===== config.mk =====
export PLATFORM = asap7
export DESIGN_NAME = arb_rr_hold
export DESIGN_NICKNAME = d
export VERILOG_FILES = /design/src/rtl/arb_rr_hold.sv
export SDC_FILE = /design/constraint.sdc
export NUM_CORES = 1
export LEC_CHECK = 0
export ABC_AREA = 1
export BUFFER_PORTS_ARGS = -buffer_cell BUFx3_ASAP7_75t_R
export CORE_MARGIN = 2.5
export CORE_UTILIZATION = 50
export CORNER = TC
export CTS_BUF_LIST = BUFx8_ASAP7_75t_R
export CTS_CLUSTER_SIZE = 40
export DETAILED_ROUTE_END_ITERATION = 6
export PLACE_DENSITY = 0.76
export SLEW_MARGIN = 10
export SYNTH_ARGS = -nofsm -noshare
export SYNTH_HDL_FRONTEND = slang
export SYNTH_SLANG_ARGS = --single-unit

===== constraint.sdc =====
# times in ps, capacitances in fF
create_clock -name clk -period 260 [get_ports clk]
set_input_delay 13 -clock clk [delete_from_list [all_inputs] [get_ports clk]]
set_output_delay 13 -clock clk [all_outputs]
set_load 3 [all_outputs]

===== src/rtl/arb_rr_hold.sv =====
`default_nettype none
// ============================================================================
//  Module   : arb_rr_hold
//  Brief    : N-way round-robin arbiter granting exclusive multi-cycle
//             ownership. The owner keeps the registered one-hot grant until it
//             pulses done or drops its request. The priority pointer then moves
//             past the released owner, and one idle cycle separates owners.
//  Options  : ARB_TIMEOUT_EN - when defined, an owner that has held for
//             MAX_HOLD cycles is force-released while another requester waits,
//             and timeout pulses for one cycle.
//  Revision : 1.0 - initial release
// ============================================================================
module arb_rr_hold #(
    parameter int N        = 4,
    parameter int MAX_HOLD = 16,
    parameter int IDW      = (N > 1) ? $clog2(N) : 1
) (
    input  logic           clk,
    input  logic           rst,
    input  logic [N-1:0]   req,
    input  logic [N-1:0]   done,
    output logic [N-1:0]   gnt,
    output logic           gnt_valid,
    output logic [IDW-1:0] gnt_id,
    output logic           timeout
);

    typedef enum logic [0:0] {
        ST_IDLE = 1'b0,
        ST_OWN  = 1'b1
    } state_t;

    localparam logic [N-1:0]   ONE_HOT0 = {{(N-1){1'b0}}, 1'b1};
    localparam logic [IDW-1:0] LAST_IDX = IDW'(N - 1);

    // Reject unsupported configurations during elaboration
    if ((N < 2) || (N > 16)) begin : g_bad_n
        $error("arb_rr_hold: N must be in the range 2..16");
    end
    if (MAX_HOLD < 1) begin : g_bad_max_hold
        $error("arb_rr_hold: MAX_HOLD must be at least 1");
    end

    state_t         state_q, state_d;
    logic [N-1:0]   gnt_q,   gnt_d;
    logic [IDW-1:0] id_q,    id_d;
    logic [IDW-1:0] ptr_q,   ptr_d;

    logic           w_found;
    logic [IDW-1:0] w_win;
    logic [IDW-1:0] w_idx;
    logic           w_release;
    logic           w_force;

    // Pick the first requester at or above ptr, wrapping modulo N
    always_comb begin
        w_found = 1'b0;
        w_win   = '0;
        w_idx   = ptr_q;
        for (int i = 0; i < N; i++) begin
            if (!w_found && req[w_idx]) begin
                w_found = 1'b1;
                w_win   = w_idx;
            end
            w_idx = (w_idx == LAST_IDX) ? '0 : w_idx + 1'b1;
        end
    end

    // Only the current owner's req/done can end ownership
    assign w_release = (state_q == ST_OWN) && (!req[id_q] || done[id_q]);

`ifdef ARB_TIMEOUT_EN
    localparam int            CW       = $clog2(MAX_HOLD + 1);
    localparam logic [CW-1:0] HOLD_MAX = CW'(MAX_HOLD);
    localparam logic [CW-1:0] HOLD_ONE = CW'(1);

    logic [CW-1:0] cnt_q, cnt_d;
    logic          timeout_q, timeout_d;

    // A normal release on the same edge takes precedence over a forced one
    assign w_force = (state_q == ST_OWN) && !w_release &&
                     (cnt_q == HOLD_MAX) && (|(req & ~gnt_q));
    assign timeout = timeout_q;
`else
    assign w_force = 1'b0;
    assign timeout = 1'b0;
`endif

    // Next-state logic: grant on arbitration, clear and advance ptr on release
    always_comb begin
        state_d   = state_q;
        gnt_d     = gnt_q;
        id_d      = id_q;
        ptr_d     = ptr_q;
`ifdef ARB_TIMEOUT_EN
        cnt_d     = cnt_q;
        timeout_d = 1'b0;
`endif
        case (state_q)
            ST_IDLE: begin
                if (w_found) begin
                    state_d = ST_OWN;
                    gnt_d   = ONE_HOT0 << w_win;
                    id_d    = w_win;
`ifdef ARB_TIMEOUT_EN
                    cnt_d   = HOLD_ONE;
`endif
                end
            end
            ST_OWN: begin
                if (w_release || w_force) begin
                    state_d = ST_IDLE;
                    gnt_d   = '0;
                    id_d    = '0;
                    ptr_d   = (id_q == LAST_IDX) ? '0 : id_q + 1'b1;
`ifdef ARB_TIMEOUT_EN
                    cnt_d     = '0;
                    timeout_d = w_force;
                end else if (cnt_q != HOLD_MAX) begin
                    cnt_d = cnt_q + 1'b1;
`endif
                end
            end
            default: begin
                state_d = ST_IDLE;
                gnt_d   = '0;
                id_d    = '0;
            end
        endcase
    end

    // State and output registers, cleared asynchronously by rst
    always_ff @(posedge clk or posedge rst) begin
        if (rst) begin
            state_q   <= ST_IDLE;
            gnt_q     <= '0;
            id_q      <= '0;
            ptr_q     <= '0;
`ifdef ARB_TIMEOUT_EN
            cnt_q     <= '0;
            timeout_q <= 1'b0;
`endif
        end else begin
            state_q   <= state_d;
            gnt_q     <= gnt_d;
            id_q      <= id_d;
            ptr_q     <= ptr_d;
`ifdef ARB_TIMEOUT_EN
            cnt_q     <= cnt_d;
            timeout_q <= timeout_d;
`endif
        end
    end

    assign gnt       = gnt_q;
    assign gnt_valid = (state_q == ST_OWN);
    assign gnt_id    = id_q;

endmodule
`default_nettype wire


==> Word level (Yosys, flattened, before mapping) <==
Index checks and enable logic that the tools add are counted.
{ "op_classes": {"shifts": 1, "magnitude_cmp": 5, "n_reduce_logical": 11, "bitwise_logic": 1, "n_mux": 33, "n_eq_ne": 6, "n_addsub": 4} }
{ "ops": {"columns": ["op", "n"], "rows": [
  ["$mux W2", 10],
  ["$lt A2 B3 Y1 const B", 5],
  ["$bmux W1 S2", 6],
  ["$mux W1", 12],
  ["$add A2 B1 Y2 const B", 4],
  ["$eq A2 B2 Y1 const B", 4],
  ["$mux W4", 2],
  ["$pmux W4 S2", 1],
  ["$logic_and A1 B1 Y1", 4],
  ["$logic_not A1 Y1", 4],
  ["$pmux W2 S2", 1],
  ["$reduce_and A2 Y1", 2],
  ["$shl A1 B2 Y4 const A", 1],
  ["$ne A2 B1 Y1 const B", 1],
  ["$ne A2 B2 Y1 const B", 1],
  ["$pmux W1 S2", 1],
  ["$logic_or A1 B1 Y1", 1],
  ["$not A1 Y1", 1]
]} }
{ "word_totals": {"regBits": 9, "out_inout_bits": 8, "input_bits": 10, "word_cells": 65} }

==> Depth between registers and ports, before layout <==
Gate-level depths: netlist (run 1).
{ "depth": {"depth_word": 15, "ltp_mapped": 11, "mapped_depth_nobuf": 10} }

==> Worst setup path before layout (run 1) <==
Ideal clock, no wire load.
{ "synth_path": {"path_type": "reg-to-reg", "start": "register ptr_q[0]", "end": "register id_q[0], in the netlist gnt_id[0]", "setup_ps": 28.3, "setup_slack_ps": -8.6, "arrival_ps": 240.2, "stages_incl_launch_ff": 10, "t_required_ps": 231.7, "path_buffers": 1, "period_less_slack_ps": 268.6, "cell_sequence": "DFFASRHQNx1 -> BUFx12f -> NAND2x1 -> INVx1 -> NOR2x1 -> NAND2x2 -> OA21x2 -> INVx3 -> NAND2x1 -> OAI21x1"} }
{ "synth_between": {"elab_chain_len": 14, "elab_cells_between_ends": 35, "cone_classes": "3 x add/sub; 4 x eq/ne; 21 x mux; 7 x reduce/logical"} }
{ "synth_lines": {"columns": ["item", "line", "rtl"], "rows": [
  ["start, declared", "47", "logic [IDW-1:0] ptr_q, ptr_d;"],
  ["start signal, assigned", "147", "ptr_q <= ptr_d;"],
  ["branches (longest 14 deep; another with $add A2 B1 Y2)", null, null],
  ["end signal, assigned", "146", "id_q <= id_d;"],
  ["end, declared", "46", "logic [IDW-1:0] id_q, id_d;"]
]} }
Several ways; the timed one is not identified. The select of a mux whose other input is x is not followed.
A chain may end at the register's enable or synchronous reset.

==> Final worst setup path (run 1) <==
{ "layout_path": {"start": "register ptr_q[0]", "end": "register gnt_q[3], in the netlist gnt[3]"} }
{ "layout_between": {"elab_chain_len": 15, "elab_cells_between_ends": 36, "cone_classes": "3 x add/sub; 4 x eq/ne; 1 x shift; 21 x mux; 7 x reduce/logical"} }
{ "layout_lines": {"columns": ["item", "line", "rtl"], "rows": [
  ["branches (longest 15 deep; another with $add A2 B1 Y2)", null, null],
  ["end signal, assigned", "145", "gnt_q <= gnt_d;"],
  ["end, declared", "45", "logic [N-1:0] gnt_q, gnt_d;"]
]} }
Several ways; the timed one is not identified. The select of a mux whose other input is x is not followed.

==> summary.md, run 1 <==
| Metric | Value |
|---|---|
| P&R area growth vs syn | `30.5%` |
| Post-route setup slack | `-9.50 ps` |
| Clock skew | `0.899 ps` |
| Wire length on M2 | `118 um` |
| Worst Setup Path Type | `flop to flop` |
| Commonest non-fill, non-tap cell in the layout | `BUFx3` |
| CTS H-tree depth | `1` |
| Combinational share of power | `77.7%` |
| FILL cells | `between 150 and 200` |
| Vias in the first global route | `1089` |
| Reg-to-reg endpoint | `gnt[3]$_DFFE_PP0P_` |
| Final Util | `70.0%` |
| Vert. Die Dim | `between 10 and 15 um` |
| CTS buffer count | `3` |
| WL M4 | `27 um` |
| Finished Cell Area | `19.4 um2` |
| #FFs+latches synth | `9` |
| Endpoints failing setup | `6` |
| Slew Viols, Final | `0` |
| Syn. warnings | `1` |
| Delay-heaviest family, CP | `simple AND/OR/NAND/NOR gates` |
| CTS root buf | `BUFx8` |
| HPWL Detailed | `between 200 and 300 um` |
| First-pass GRT wire length | `489 um` |
| Share of post-route cells with drive strength above 1 | `32.1%` |
| Wirelength per Cell | `1.42 um` |
| CP max-delay cell | `DFFASRHQNx1` |
| Final Net Count | `179` |
| Setup_tns | `-39.6 ps` |
| Flop pwr share | `12.5%` |
| Number of distinct library cells after synthesis | `23` |
| Top Ports | `18` |
| R2R setup slack | `-10 ps` |
| DRT Pass-1 Iters | `2` |
| Port bufs | `16` |
| Post-CTS Resized | `0` |
| CP Max Fanout | `10` |
| Register area share after synthesis | `23.0%` |
| Die Span X | `about 10 um` |
| CP Capture Type | `flop` |
| Maxcap violations | `0` |
| CP arrival | `293 ps` |
| Cell row count | `19` |
| Worst path most repeated cell | `NOR2x2` |
| GR Util All Layers | `about 3.4%` |
| CTS Sinks | `9` |
| Mean Syn Cell Area | `0.118 um2` |
| Critical Path RT | `284 ps` |
| Via count | `1085` |
| Routed wl M3 | `140 um` |
| Clock buffer depth | `2` |
| Run status | `finished with violations` |
| Min cycle time layout | `~270 ps` |
| WL final | `292 um` |
| Ys flop type | `DFFASRHQNx1` |
| Largest net degree at the start of global routing | `11` |
| Crit share post-route | `104%` |
| Clock Power Share | `9.8%` |
| Startpoint types | `flop` |
| Peak supply drop | `12.8 mV` |
| GPL Wtd Cong | `~0.47` |
| Pin slew with the least headroom to its limit | `82.0 ps` |
| Final hold viol count | `0` |
| Failing checks | `negative setup slack` |
| Unrepaired setup endpoints after global routing | `yes` |
| Synth Cell Area | `~15 um2` |
| Rel. slew slack | `74.4%` |
| Die Footprint | `109 um2` |
| Max frequency | `about 3700 MHz` |
| Post-synth ARST share | `100%` |
| Initial core utilization | `53.6%` |
| Leakage | `14.3 nW` |
| Crit-path cells | `BUFx6f > BUFx6f > NOR2x2 > NOR2x2 > NOR2x2 > NOR2x2 > NOR2x1 > INVx1 > NAND2x1 > OAI21x1 > OAI21x1` |
| Pint | `0.276 mW` |
| Most frequent cells in the layout | `31 x BUFx3, 21 x NAND2x1, 20 x INVx1, 17 x OAI21x1, 16 x NOR2x1` |
| Pwr Density | `a little under 30000 nW/um2` |
| Mapped Cells | `126` |
| Final antenna-violating net count | `0` |
| Worst Path Buf+Inv | `3` |
| Clk slew on worst S/H paths | `about 11 ps` |
| R2R Path Start | `ptr_q[0]$_DFFE_PP0P_` |
| Placement-stage cell area | `18.6 um2` |
| Gr ovfl total | `0` |
| R2R depth | `11` |
| Max incr delay on CP | `slightly below 60 ps` |
| Clock Latency Late Sink | `42 ps` |
| Ant diodes | `0` |
| TritonCTS clock tree | `built` |
| Switching Share | `slightly above 50%` |
| Hold WC Path Type | `input pin to async pin` |
| Psw | `0.287 mW` |
| Post-route DRC violation count | `0` |
| Core area | `27.7 um2` |
| First DRT Iteration DRCs | `9` |
| Via density | `between 5 and 6` |
==> cells by family after synthesis <==
kind of cell,share of synthesized area [%]
xor+xnor,2.16
simple gates,39.5
flops,23.0
buf+inv,12.5
other cells,0.589
compound gates,22.3
==> routing by layer <==
layer / GRT usage, % / part of all wire [%] / vias to the layer above
M5: 0.514 / 2.1 / 0
M4: 1.64 / 9.2 / 8
M6: 0 / 0 / 0
M7: 0 / 0 / -
M1: - / - / 461
M2: 7.66 / 40 / 574
M3: 6.57 / 48 / 42
==> cell usage after synthesis (all sizes together), types with 2 or more instances <==
cell,n,area (um2)
AOI21,6,0.700
BUF,5,0.773
NAND2,25,2.36
INV,22,1.08
OR3,2,0.175
AO21,6,0.525
NOR2,21,2.13
NAND3,7,1.12
OAI21,17,1.98
DFFASRHQN,9,3.41
==> sequential cells by signal (all words and copies together), names as in the netlist <==
name / cells
gnt_valid: 1
gnt: 4
ptr_q: 2
gnt_id: 2
==> worst max-delay path by stage <==
stage,depth (start not counted),start,slack (ps),endpoint
finish,11,ptr_q[0]$_DFFE_PP0P_,-10,gnt[3]$_DFFE_PP0P_
global route,11,ptr_q[0]$_DFFE_PP0P_,-18,gnt[3]$_DFFE_PP0P_
CTS,11,ptr_q[0]$_DFFE_PP0P_,-10,gnt[3]$_DFFE_PP0P_
detailed placement,11,ptr_q[0]$_DFFE_PP0P_,-17,gnt[3]$_DFFE_PP0P_
global placement,10,ptr_q[0]$_DFFE_PP0P_,-11,gnt_id[1]$_DFFE_PP0P_
floorplan,11,ptr_q[0]$_DFFE_PP0P_,-7,gnt[2]$_DFFE_PP0P_
==> per-stage QoR <==
step / hold WS, ps / cells / total power, mW / setup slack [ps]
floorplan: 10.6 / 134 / 0.423 / -6.57
global placement: 29.7 / 199 / 0.497 / -10.6
detailed placement: 30.3 / 199 / 0.502 / -17.0
CTS: 2.05 / 205 / 0.563 / -10.0
global route: 4.44 / 206 / 0.586 / -18.4
finish: 2.00 / 206 / 0.563 / -9.50
==> layout make-up <==
cell class,instances,area [um2],area share (%)
well taps,38,1.11,5.71
clock buffers,3,0.525,2.71
clock inverters,1,0.0437,0.226
inverters,22,1.08,5.56
multi-input cells,88,9.56,49.3
flip-flops and latches,9,3.41,17.6
tie cells,10,0.437,2.26
repair buffers,35,3.22,16.6
==> power groups by stage <==
stage | Combinational (mW) | Sequential (mW) | Clock [mW]
after floorplan | 0.353 | 0.0695 | 0
after global placement | 0.427 | 0.0708 | 0
after detailed placement | 0.431 | 0.0710 | 0
after CTS | 0.437 | 0.0706 | 0.0554
after global routing | 0.457 | 0.0715 | 0.0574
final | 0.437 | 0.0705 | 0.0551
==> timing repair <==
action                                  in CTS  in global routing
setup buffers                                1                  1
hold buffers                                 1                  0
endpoints found under the hold margin        9                  0
endpoints found under the setup margin       6                  6
cloned                                       0                  0
==> worst register-to-register path, delay by kind of cell, from the launching register on <==
family                 cells  stage delay (ps)
AND/OR/NAND/NOR            6               89
AO/OA/AOI/OAI              2               37
flip-flops                 1               59
buffers and inverters      3               66
(Power assumes the default switching activity.)
==> inputs of run 2 (changes only) <==
- CORE_ASPECT_RATIO: not set -> 0.8
- CORE_MARGIN: 2.5 -> 2
==> run 2 against run 1 <==
The run still ends with negative setup slack unresolved. Power is 0.90% higher. Sequential cell count did not move. Critical path depth stayed put. Critical endpoint is now gnt[2]$_DFFE_PP0P_. Largest cell class unchanged.
==> summary.md, run 2 (synthesized netlist as in run 1, its figures left out) <==
| Metric | Value |
|---|---|
| First DRT Iteration DRCs | `2 (-7)` |
| Slew Viols, Final | `0 (unchanged)` |
| Leakage | `14.4 nW (+0.32%)` |
| CP Capture Type | `flop` |
| Vias in the first global route | `1091 (+0.18%)` |
| Final Net Count | `179 (unchanged)` |
| Top Ports | `18 (unchanged)` |
| Max frequency | `3670 MHz (-1.0%)` |
| Vert. Die Dim | `8.88 um (-15%)` |
| Max reg flops | `4 (unchanged)` |
| Reg-to-reg endpoint | `gnt[2]$_DFFE_PP0P_` |
| Rel. slew slack | `76.3% (+1.9 points)` |
| Critical Path RT | `283 ps (about the same)` |
| Most frequent cells in the layout | `31 x BUFx3, 20 x INVx1, 20 x NAND2x1, 17 x OAI21x1, 16 x NOR2x1` |
| Final antenna-violating net count | `0 (unchanged)` |
| Worst Setup Path Type | `flop to flop` |
| Final hold viol count | `0 (unchanged)` |
| CP arrival | `296 ps (+2 ps)` |
| CTS root buf | `BUFx8` |
| Routed wl M3 | `137 um (-2.1%)` |
| CTS H-tree depth | `1 (unchanged)` |
| Commonest non-fill, non-tap cell in the layout | `BUFx3` |
| Via density | `5.65 (+7.3%)` |
| Largest net degree at the start of global routing | `11 (unchanged)` |
| DRT Pass-1 Iters | `2 (unchanged)` |
| Clock Latency Late Sink | `42 ps (about the same)` |
| Total chip power | `0.568 mW (+0.90%)` |
| Clk slew on worst S/H paths | `11 ps (about the same)` |
| Wirelength per Cell | `1.47 um (+3.4%)` |
| GR Util All Layers | `4.37% (+0.98 points)` |
| Endpoints failing setup | `6 (unchanged)` |
| Pwr Density | `29400 nW/um2 (+1.2%)` |
| WHS | `2.80 ps (+0.799 ps)` |
| Unrepaired setup endpoints after global routing | `yes` |
| Die Footprint | `89.6 um2 (-18%)` |
| FILL cells | `151 (-5.0%)` |
| Crit share post-route | `105% (+1.1 points)` |
| Initial core utilization | `54.0% (+0.37 points)` |
| Pin slew with the least headroom to its limit | `75.8 ps (-6.21 ps)` |
| Post-route setup slack | `-12.3 ps (-2.77 ps)` |
| FF+latch area | `3.41 um2 (unchanged)` |
| R2R depth | `11 (unchanged)` |
| HPWL Detailed | `259 um (+0.19%)` |
| Wire length on M2 | `122 um (+3.4%)` |
| R2R Path Start | `ptr_q[0]$_DFFE_PP0P_` |
| Die Span X | `10.1 um (-3.4%)` |
| Port bufs | `16 (unchanged)` |
| CTS buffer count | `3 (unchanged)` |
| Hold WC Path Type | `input pin to async pin` |
| Clock buffer depth | `2 (unchanged)` |
| Area of the multi-input gates | `9.62 um2 (+0.61%)` |
| WL M4 | `29 um (+7.4%)` |
| Startpoint types | `flop` |
| CP Max Fanout | `10 (unchanged)` |
| Min cycle time layout | `272 ps (+2.77 ps)` |
| Core area | `27.5 um2 (-0.68%)` |
| Peak supply drop | `5.52 mV (-57%)` |
| Maxcap violations | `0 (unchanged)` |
| First-pass GRT wire length | `504 um (+3.1%)` |
| Highest Signal Layer | `M5` |
| Via count | `1142 (+5.3%)` |
| CTS Sinks | `9 (unchanged)` |
| Ant diodes | `0 (unchanged)` |
| Gr ovfl total | `0 (unchanged)` |
| R2R setup slack | `-12 ps (-3 ps)` |
| WL final | `296 um (+1.4%)` |
| GPL Wtd Cong | `0.500 (+7.3%)` |
| P&R area growth vs syn | `30.1%` |
| Setup_tns | `-45.5 ps (-5.92 ps)` |
| Cell row count | `17 (-2)` |
| Run status | `finished with violations` |
| Clock skew | `0.508 ps (-0.391 ps)` |
| TritonCTS clock tree | `built` |
| Post-route DRC violation count | `0 (unchanged)` |
| Share of post-route cells with drive strength above 1 | `32.7% (+0.60 points)` |
| Failing checks | `negative setup slack` |
## run 2: how the worst max path moves through the flow
stage                         start            endpoint
2_1_floorplan  ptr_q[0]$_DFFE_PP0P_  gnt[2]$_DFFE_PP0P_
3_3_place_gp   ptr_q[0]$_DFFE_PP0P_  gnt[2]$_DFFE_PP0P_
3_5_place_dp   ptr_q[0]$_DFFE_PP0P_  gnt[2]$_DFFE_PP0P_
4_1_cts        ptr_q[0]$_DFFE_PP0P_  gnt[2]$_DFFE_PP0P_
5_1_grt        ptr_q[0]$_DFFE_PP0P_  gnt[2]$_DFFE_PP0P_
6_report       ptr_q[0]$_DFFE_PP0P_  gnt[2]$_DFFE_PP0P_
## run 2: power breakdown
| part | switching [mW] | total, mW | internal (mW) |
|---|---|---|---|
| registers | 0.0119 | 0.0706 | 0.0587 |
| clock network | 0.0158 | 0.0554 | 0.0396 |
| logic | 0.262 | 0.442 | 0.180 |
| total | 0.290 | 0.568 | 0.278 |
## run 2: layer usage
| metal | GRT usage, % | vias up |
|---|---|---|
| M4 | 2.01 | 9 |
| M3 | 8.28 | 55 |
| M7 | 0 | - |
| M1 | - | 461 |
| M2 | 10.2 | 617 |
| M6 | 0 | 0 |
| M5 | 0.660 | 0 |
## run 2: final cells by class
cell class	count	share of cell area (%)
clock buffer	3	2.71
clock inverter	1	0.226
inverter	22	5.58
multi-input combinational	88	49.8
sequential	9	17.6
tap	34	5.13
tie	10	2.26
timing repair buffer	35	16.7
## run 2: timing repair
item | in CTS | in global routing
gates resized for setup | 0 | 1
setup endpoints to repair | 6 | 6
setup buffers | 0 | 2
hold endpoints to repair | 9 | 0
pin swaps | 0 | 1
hold buffers | 1 | 0
## run 2: stage by stage
stage          cells  utilization, %  area (um2)  setup slack [ps]
6_report         202            70.3        19.3             -12.3
5_1_grt          202            70.3        19.3             -19.6
4_1_cts          200            69.4        19.1             -10.7
3_5_place_dp     195            67.1        18.5             -16.5
3_3_place_gp     195            67.1        18.5             -14.6
2_1_floorplan    134               -        15.2             -6.57
## run 2: critical path, cell delays in order, from the launching register on
cell	delay (ps)
DFFASRHQNx1	58
BUFx6f	29
BUFx6f	23
NOR2x2	15
NOR2x2	15
NOR2x2	15
NOR2x2	14
NOR2x1	16
INVx1	11
NAND2x1	16
OAI21x1	20
OAI21x1	19
==> inputs of run 3 (changes only) <==
- CTS_BUF_LIST: BUFx8_ASAP7_75t_R -> not set
==> run 3 against run 2 <==
The flow still finishes with violations (negative setup slack). Die area is the same. Sequential share of layout area grew 0.26 points. Combinational power about the same. Sequential cell count did not move. Sequential power about the same. Largest power group unchanged. Highest routed layer unchanged.
==> summary.md, run 3 (synthesized netlist as in run 1, its figures left out) <==
| Metric | Value |
|---|---|
| Final hold viol count | `0 (unchanged)` |
| CP max-delay cell | `DFFASRHQNx1` |
| Max frequency | `3660 MHz (-0.30%)` |
| Worst Setup Path Type | `flop to flop` |
| Final Net Count | `179 (unchanged)` |
| Critical Path RT | `281 ps (-3 ps)` |
| Rel. slew slack | `76.4% (+0.077 points)` |
| Slew Viols, Final | `0 (unchanged)` |
| Pwr Density | `28400 nW/um2 (-3.4%)` |
| P&R area growth vs syn | `28.3%` |
| First-pass GRT wire length | `494 um (-2.0%)` |
| CTS Sinks | `9 (unchanged)` |
| WL final | `289 um (-2.4%)` |
| Max incr delay on CP | `60 ps (+2 ps)` |
| Share of post-route cells with drive strength above 1 | `33.3% (+0.60 points)` |
| Endpoints failing setup | `6 (unchanged)` |
| Top Ports | `18 (unchanged)` |
| CP arrival | `294 ps (-2 ps)` |
| Post-route DRC violation count | `0 (unchanged)` |
| Delay-heaviest family, CP | `simple AND/OR/NAND/NOR gates` |
| First DRT Iteration DRCs | `5 (+3)` |
| Total chip power | `0.541 mW (-4.8%)` |
| Initial core utilization | `54.0% (unchanged)` |
| GR Util All Layers | `4.18% (-0.19 points)` |
| Largest net degree at the start of global routing | `11 (unchanged)` |
| Startpoint types | `flop` |
| GPL Wtd Cong | `0.500 (unchanged)` |
| Post-route setup slack | `-13.1 ps (-0.831 ps)` |
| Wirelength per Cell | `1.43 um (-2.4%)` |
| Critical Path Start | `ptr_q[0]$_DFFE_PP0P_` |
| Vert. Die Dim | `8.88 um (unchanged)` |
| R2R depth | `11 (unchanged)` |
| CP Max Fanout | `10 (unchanged)` |
| Vias in the first global route | `1084 (-0.64%)` |
| Pin slew with the least headroom to its limit | `75.6 ps (-0.248 ps)` |
| DRT Pass-1 Iters | `2 (unchanged)` |
| Clock Latency Late Sink | `38 ps (-4 ps)` |
| Die Footprint | `89.6 um2 (unchanged)` |
| CP endpoint | `gnt[2]$_DFFE_PP0P_` |
| Via count | `1143 (+0.088%)` |
| Placement-stage cell area | `18.5 um2 (unchanged)` |
| Final Util | `69.3% (-1.0 points)` |
| Reg-to-reg endpoint | `gnt[2]$_DFFE_PP0P_` |
| Commonest non-fill, non-tap cell in the layout | `BUFx3` |
| Maxcap violations | `0 (unchanged)` |
| Final antenna-violating net count | `0 (unchanged)` |
| Failing checks | `negative setup slack` |
| Gr ovfl total | `0 (unchanged)` |
| Worst Path Buf+Inv | `3 (unchanged)` |
| TritonCTS clock tree | `built` |
| Worst path depth | `11 (unchanged)` |
| Crit-path cells | `BUFx6f > BUFx6f > NOR2x2 > NOR2x2 > NOR2x2 > NOR2x2 > NOR2x1 > INVx1 > NAND2x1 > OAI21x1 > OAI21x1` |
| CTS root buf | `BUFx2` |
| R2R setup slack | `-13 ps (about the same)` |
| Die Span X | `10.1 um (unchanged)` |
| CP Capture Type | `flop` |
| Crit share post-route | `105% (+0.32 points)` |
| Leakage | `13.9 nW (-3.3%)` |
| Via density | `5.66 (about the same)` |
| CTS buffer count | `3 (unchanged)` |
| Unrepaired setup endpoints after global routing | `yes` |
| Most frequent cells in the layout | `31 x BUFx3, 20 x NAND2x1, 19 x INVx1, 17 x OAI21x1, 16 x NOR2x1` |
| Finished Cell Area | `19.1 um2 (-1.4%)` |
| Cell row count | `17 (unchanged)` |
| Port bufs | `16 (unchanged)` |
| Min cycle time layout | `273 ps (+0.831 ps)` |
| Clock buffer depth | `2 (unchanged)` |
| Clk slew on worst S/H paths | `19 ps (+8 ps)` |
| Worst path most repeated cell | `NOR2x2` |
| Peak supply drop | `5.47 mV (-0.89%)` |
| Core area | `27.5 um2 (unchanged)` |
| Ant diodes | `0 (unchanged)` |
| R2R Path Start | `ptr_q[0]$_DFFE_PP0P_` |
| CTS H-tree depth | `1 (unchanged)` |
| Clock skew | `0.728 ps (+0.221 ps)` |
| Max reg flops | `4 (unchanged)` |
| Hold WC Path Type | `input pin to async pin` |
| HPWL Detailed | `259 um (unchanged)` |
| WHS | `2.50 ps (-0.298 ps)` |
| Run status | `finished with violations` |
==> run 3: layout make-up <==
cell class / count / area, um2
inverters: 22 / 1.08
tie cells: 10 / 0.437
multi-input cells: 88 / 9.62
fillers: 150 / 8.46
clock buffers: 4 / 0.292
flip-flops and latches: 9 / 3.41
repair buffers: 35 / 3.22
well taps: 34 / 0.991
==> run 3: timing repair <==
action,in CTS,in global routing
endpoints found under the hold margin,9,0
hold buffers,1,0
setup buffers,0,2
setup endpoints to repair,6,6
pin swaps,0,1
gates resized for setup,0,1
==> run 3: power by group <==
part | switching (mW) | internal, mW | total (mW)
Clock | 0.0139 | 0.0155 | 0.0294
Sequential | 0.0119 | 0.0585 | 0.0704
Combinational | 0.262 | 0.180 | 0.441
==> run 3: stage by stage <==
stage / TNS, ps / setup WS (ps) / std cells
final: -49.9 / -13.1 / 202
after global routing: -105 / -21.0 / 202
after CTS: -48.9 / -11.9 / 200
after detailed placement: -70.0 / -16.5 / 195
after global placement: -54.8 / -14.6 / 195
after floorplan: -26.3 / -6.57 / 134
==> run 3: worst min path at each step <==
stage               slack [ps]               endpoint  startpoint  cells past startpoint
detailed placement          30  gnt_id[1]$_DFFE_PP0P_         rst                      2
CTS                          3     gnt[1]$_DFFE_PP0P_         rst                      3
floorplan                   11     gnt[0]$_DFFE_PP0P_         rst                      1
global placement            30  gnt_id[1]$_DFFE_PP0P_         rst                      2
global route                 5     gnt[1]$_DFFE_PP0P_         rst                      3
finish                       2     gnt[1]$_DFFE_PP0P_         rst                      3
==> run 3: per-layer routing <==
metal / up-vias / GRT usage, % / wire [um]
M1: 461 / - / -
M2: 620 / 10.1 / 119
M3: 54 / 8.00 / 133
M4: 8 / 1.60 / 28
M5: 0 / 0.519 / 7
M6: 0 / 0 / 0
M7: - / 0 / 0
==> run 3: worst register-to-register path, stage delays in order (launching register included) <==
cell and delay (ps):
DFFASRHQNx1 60, BUFx6f 29, BUFx6f 24, NOR2x2 15, NOR2x2 15, NOR2x2 15, NOR2x2 14, NOR2x1 16
INVx1 12, NAND2x1 16, OAI21x1 20, OAI21x1 19
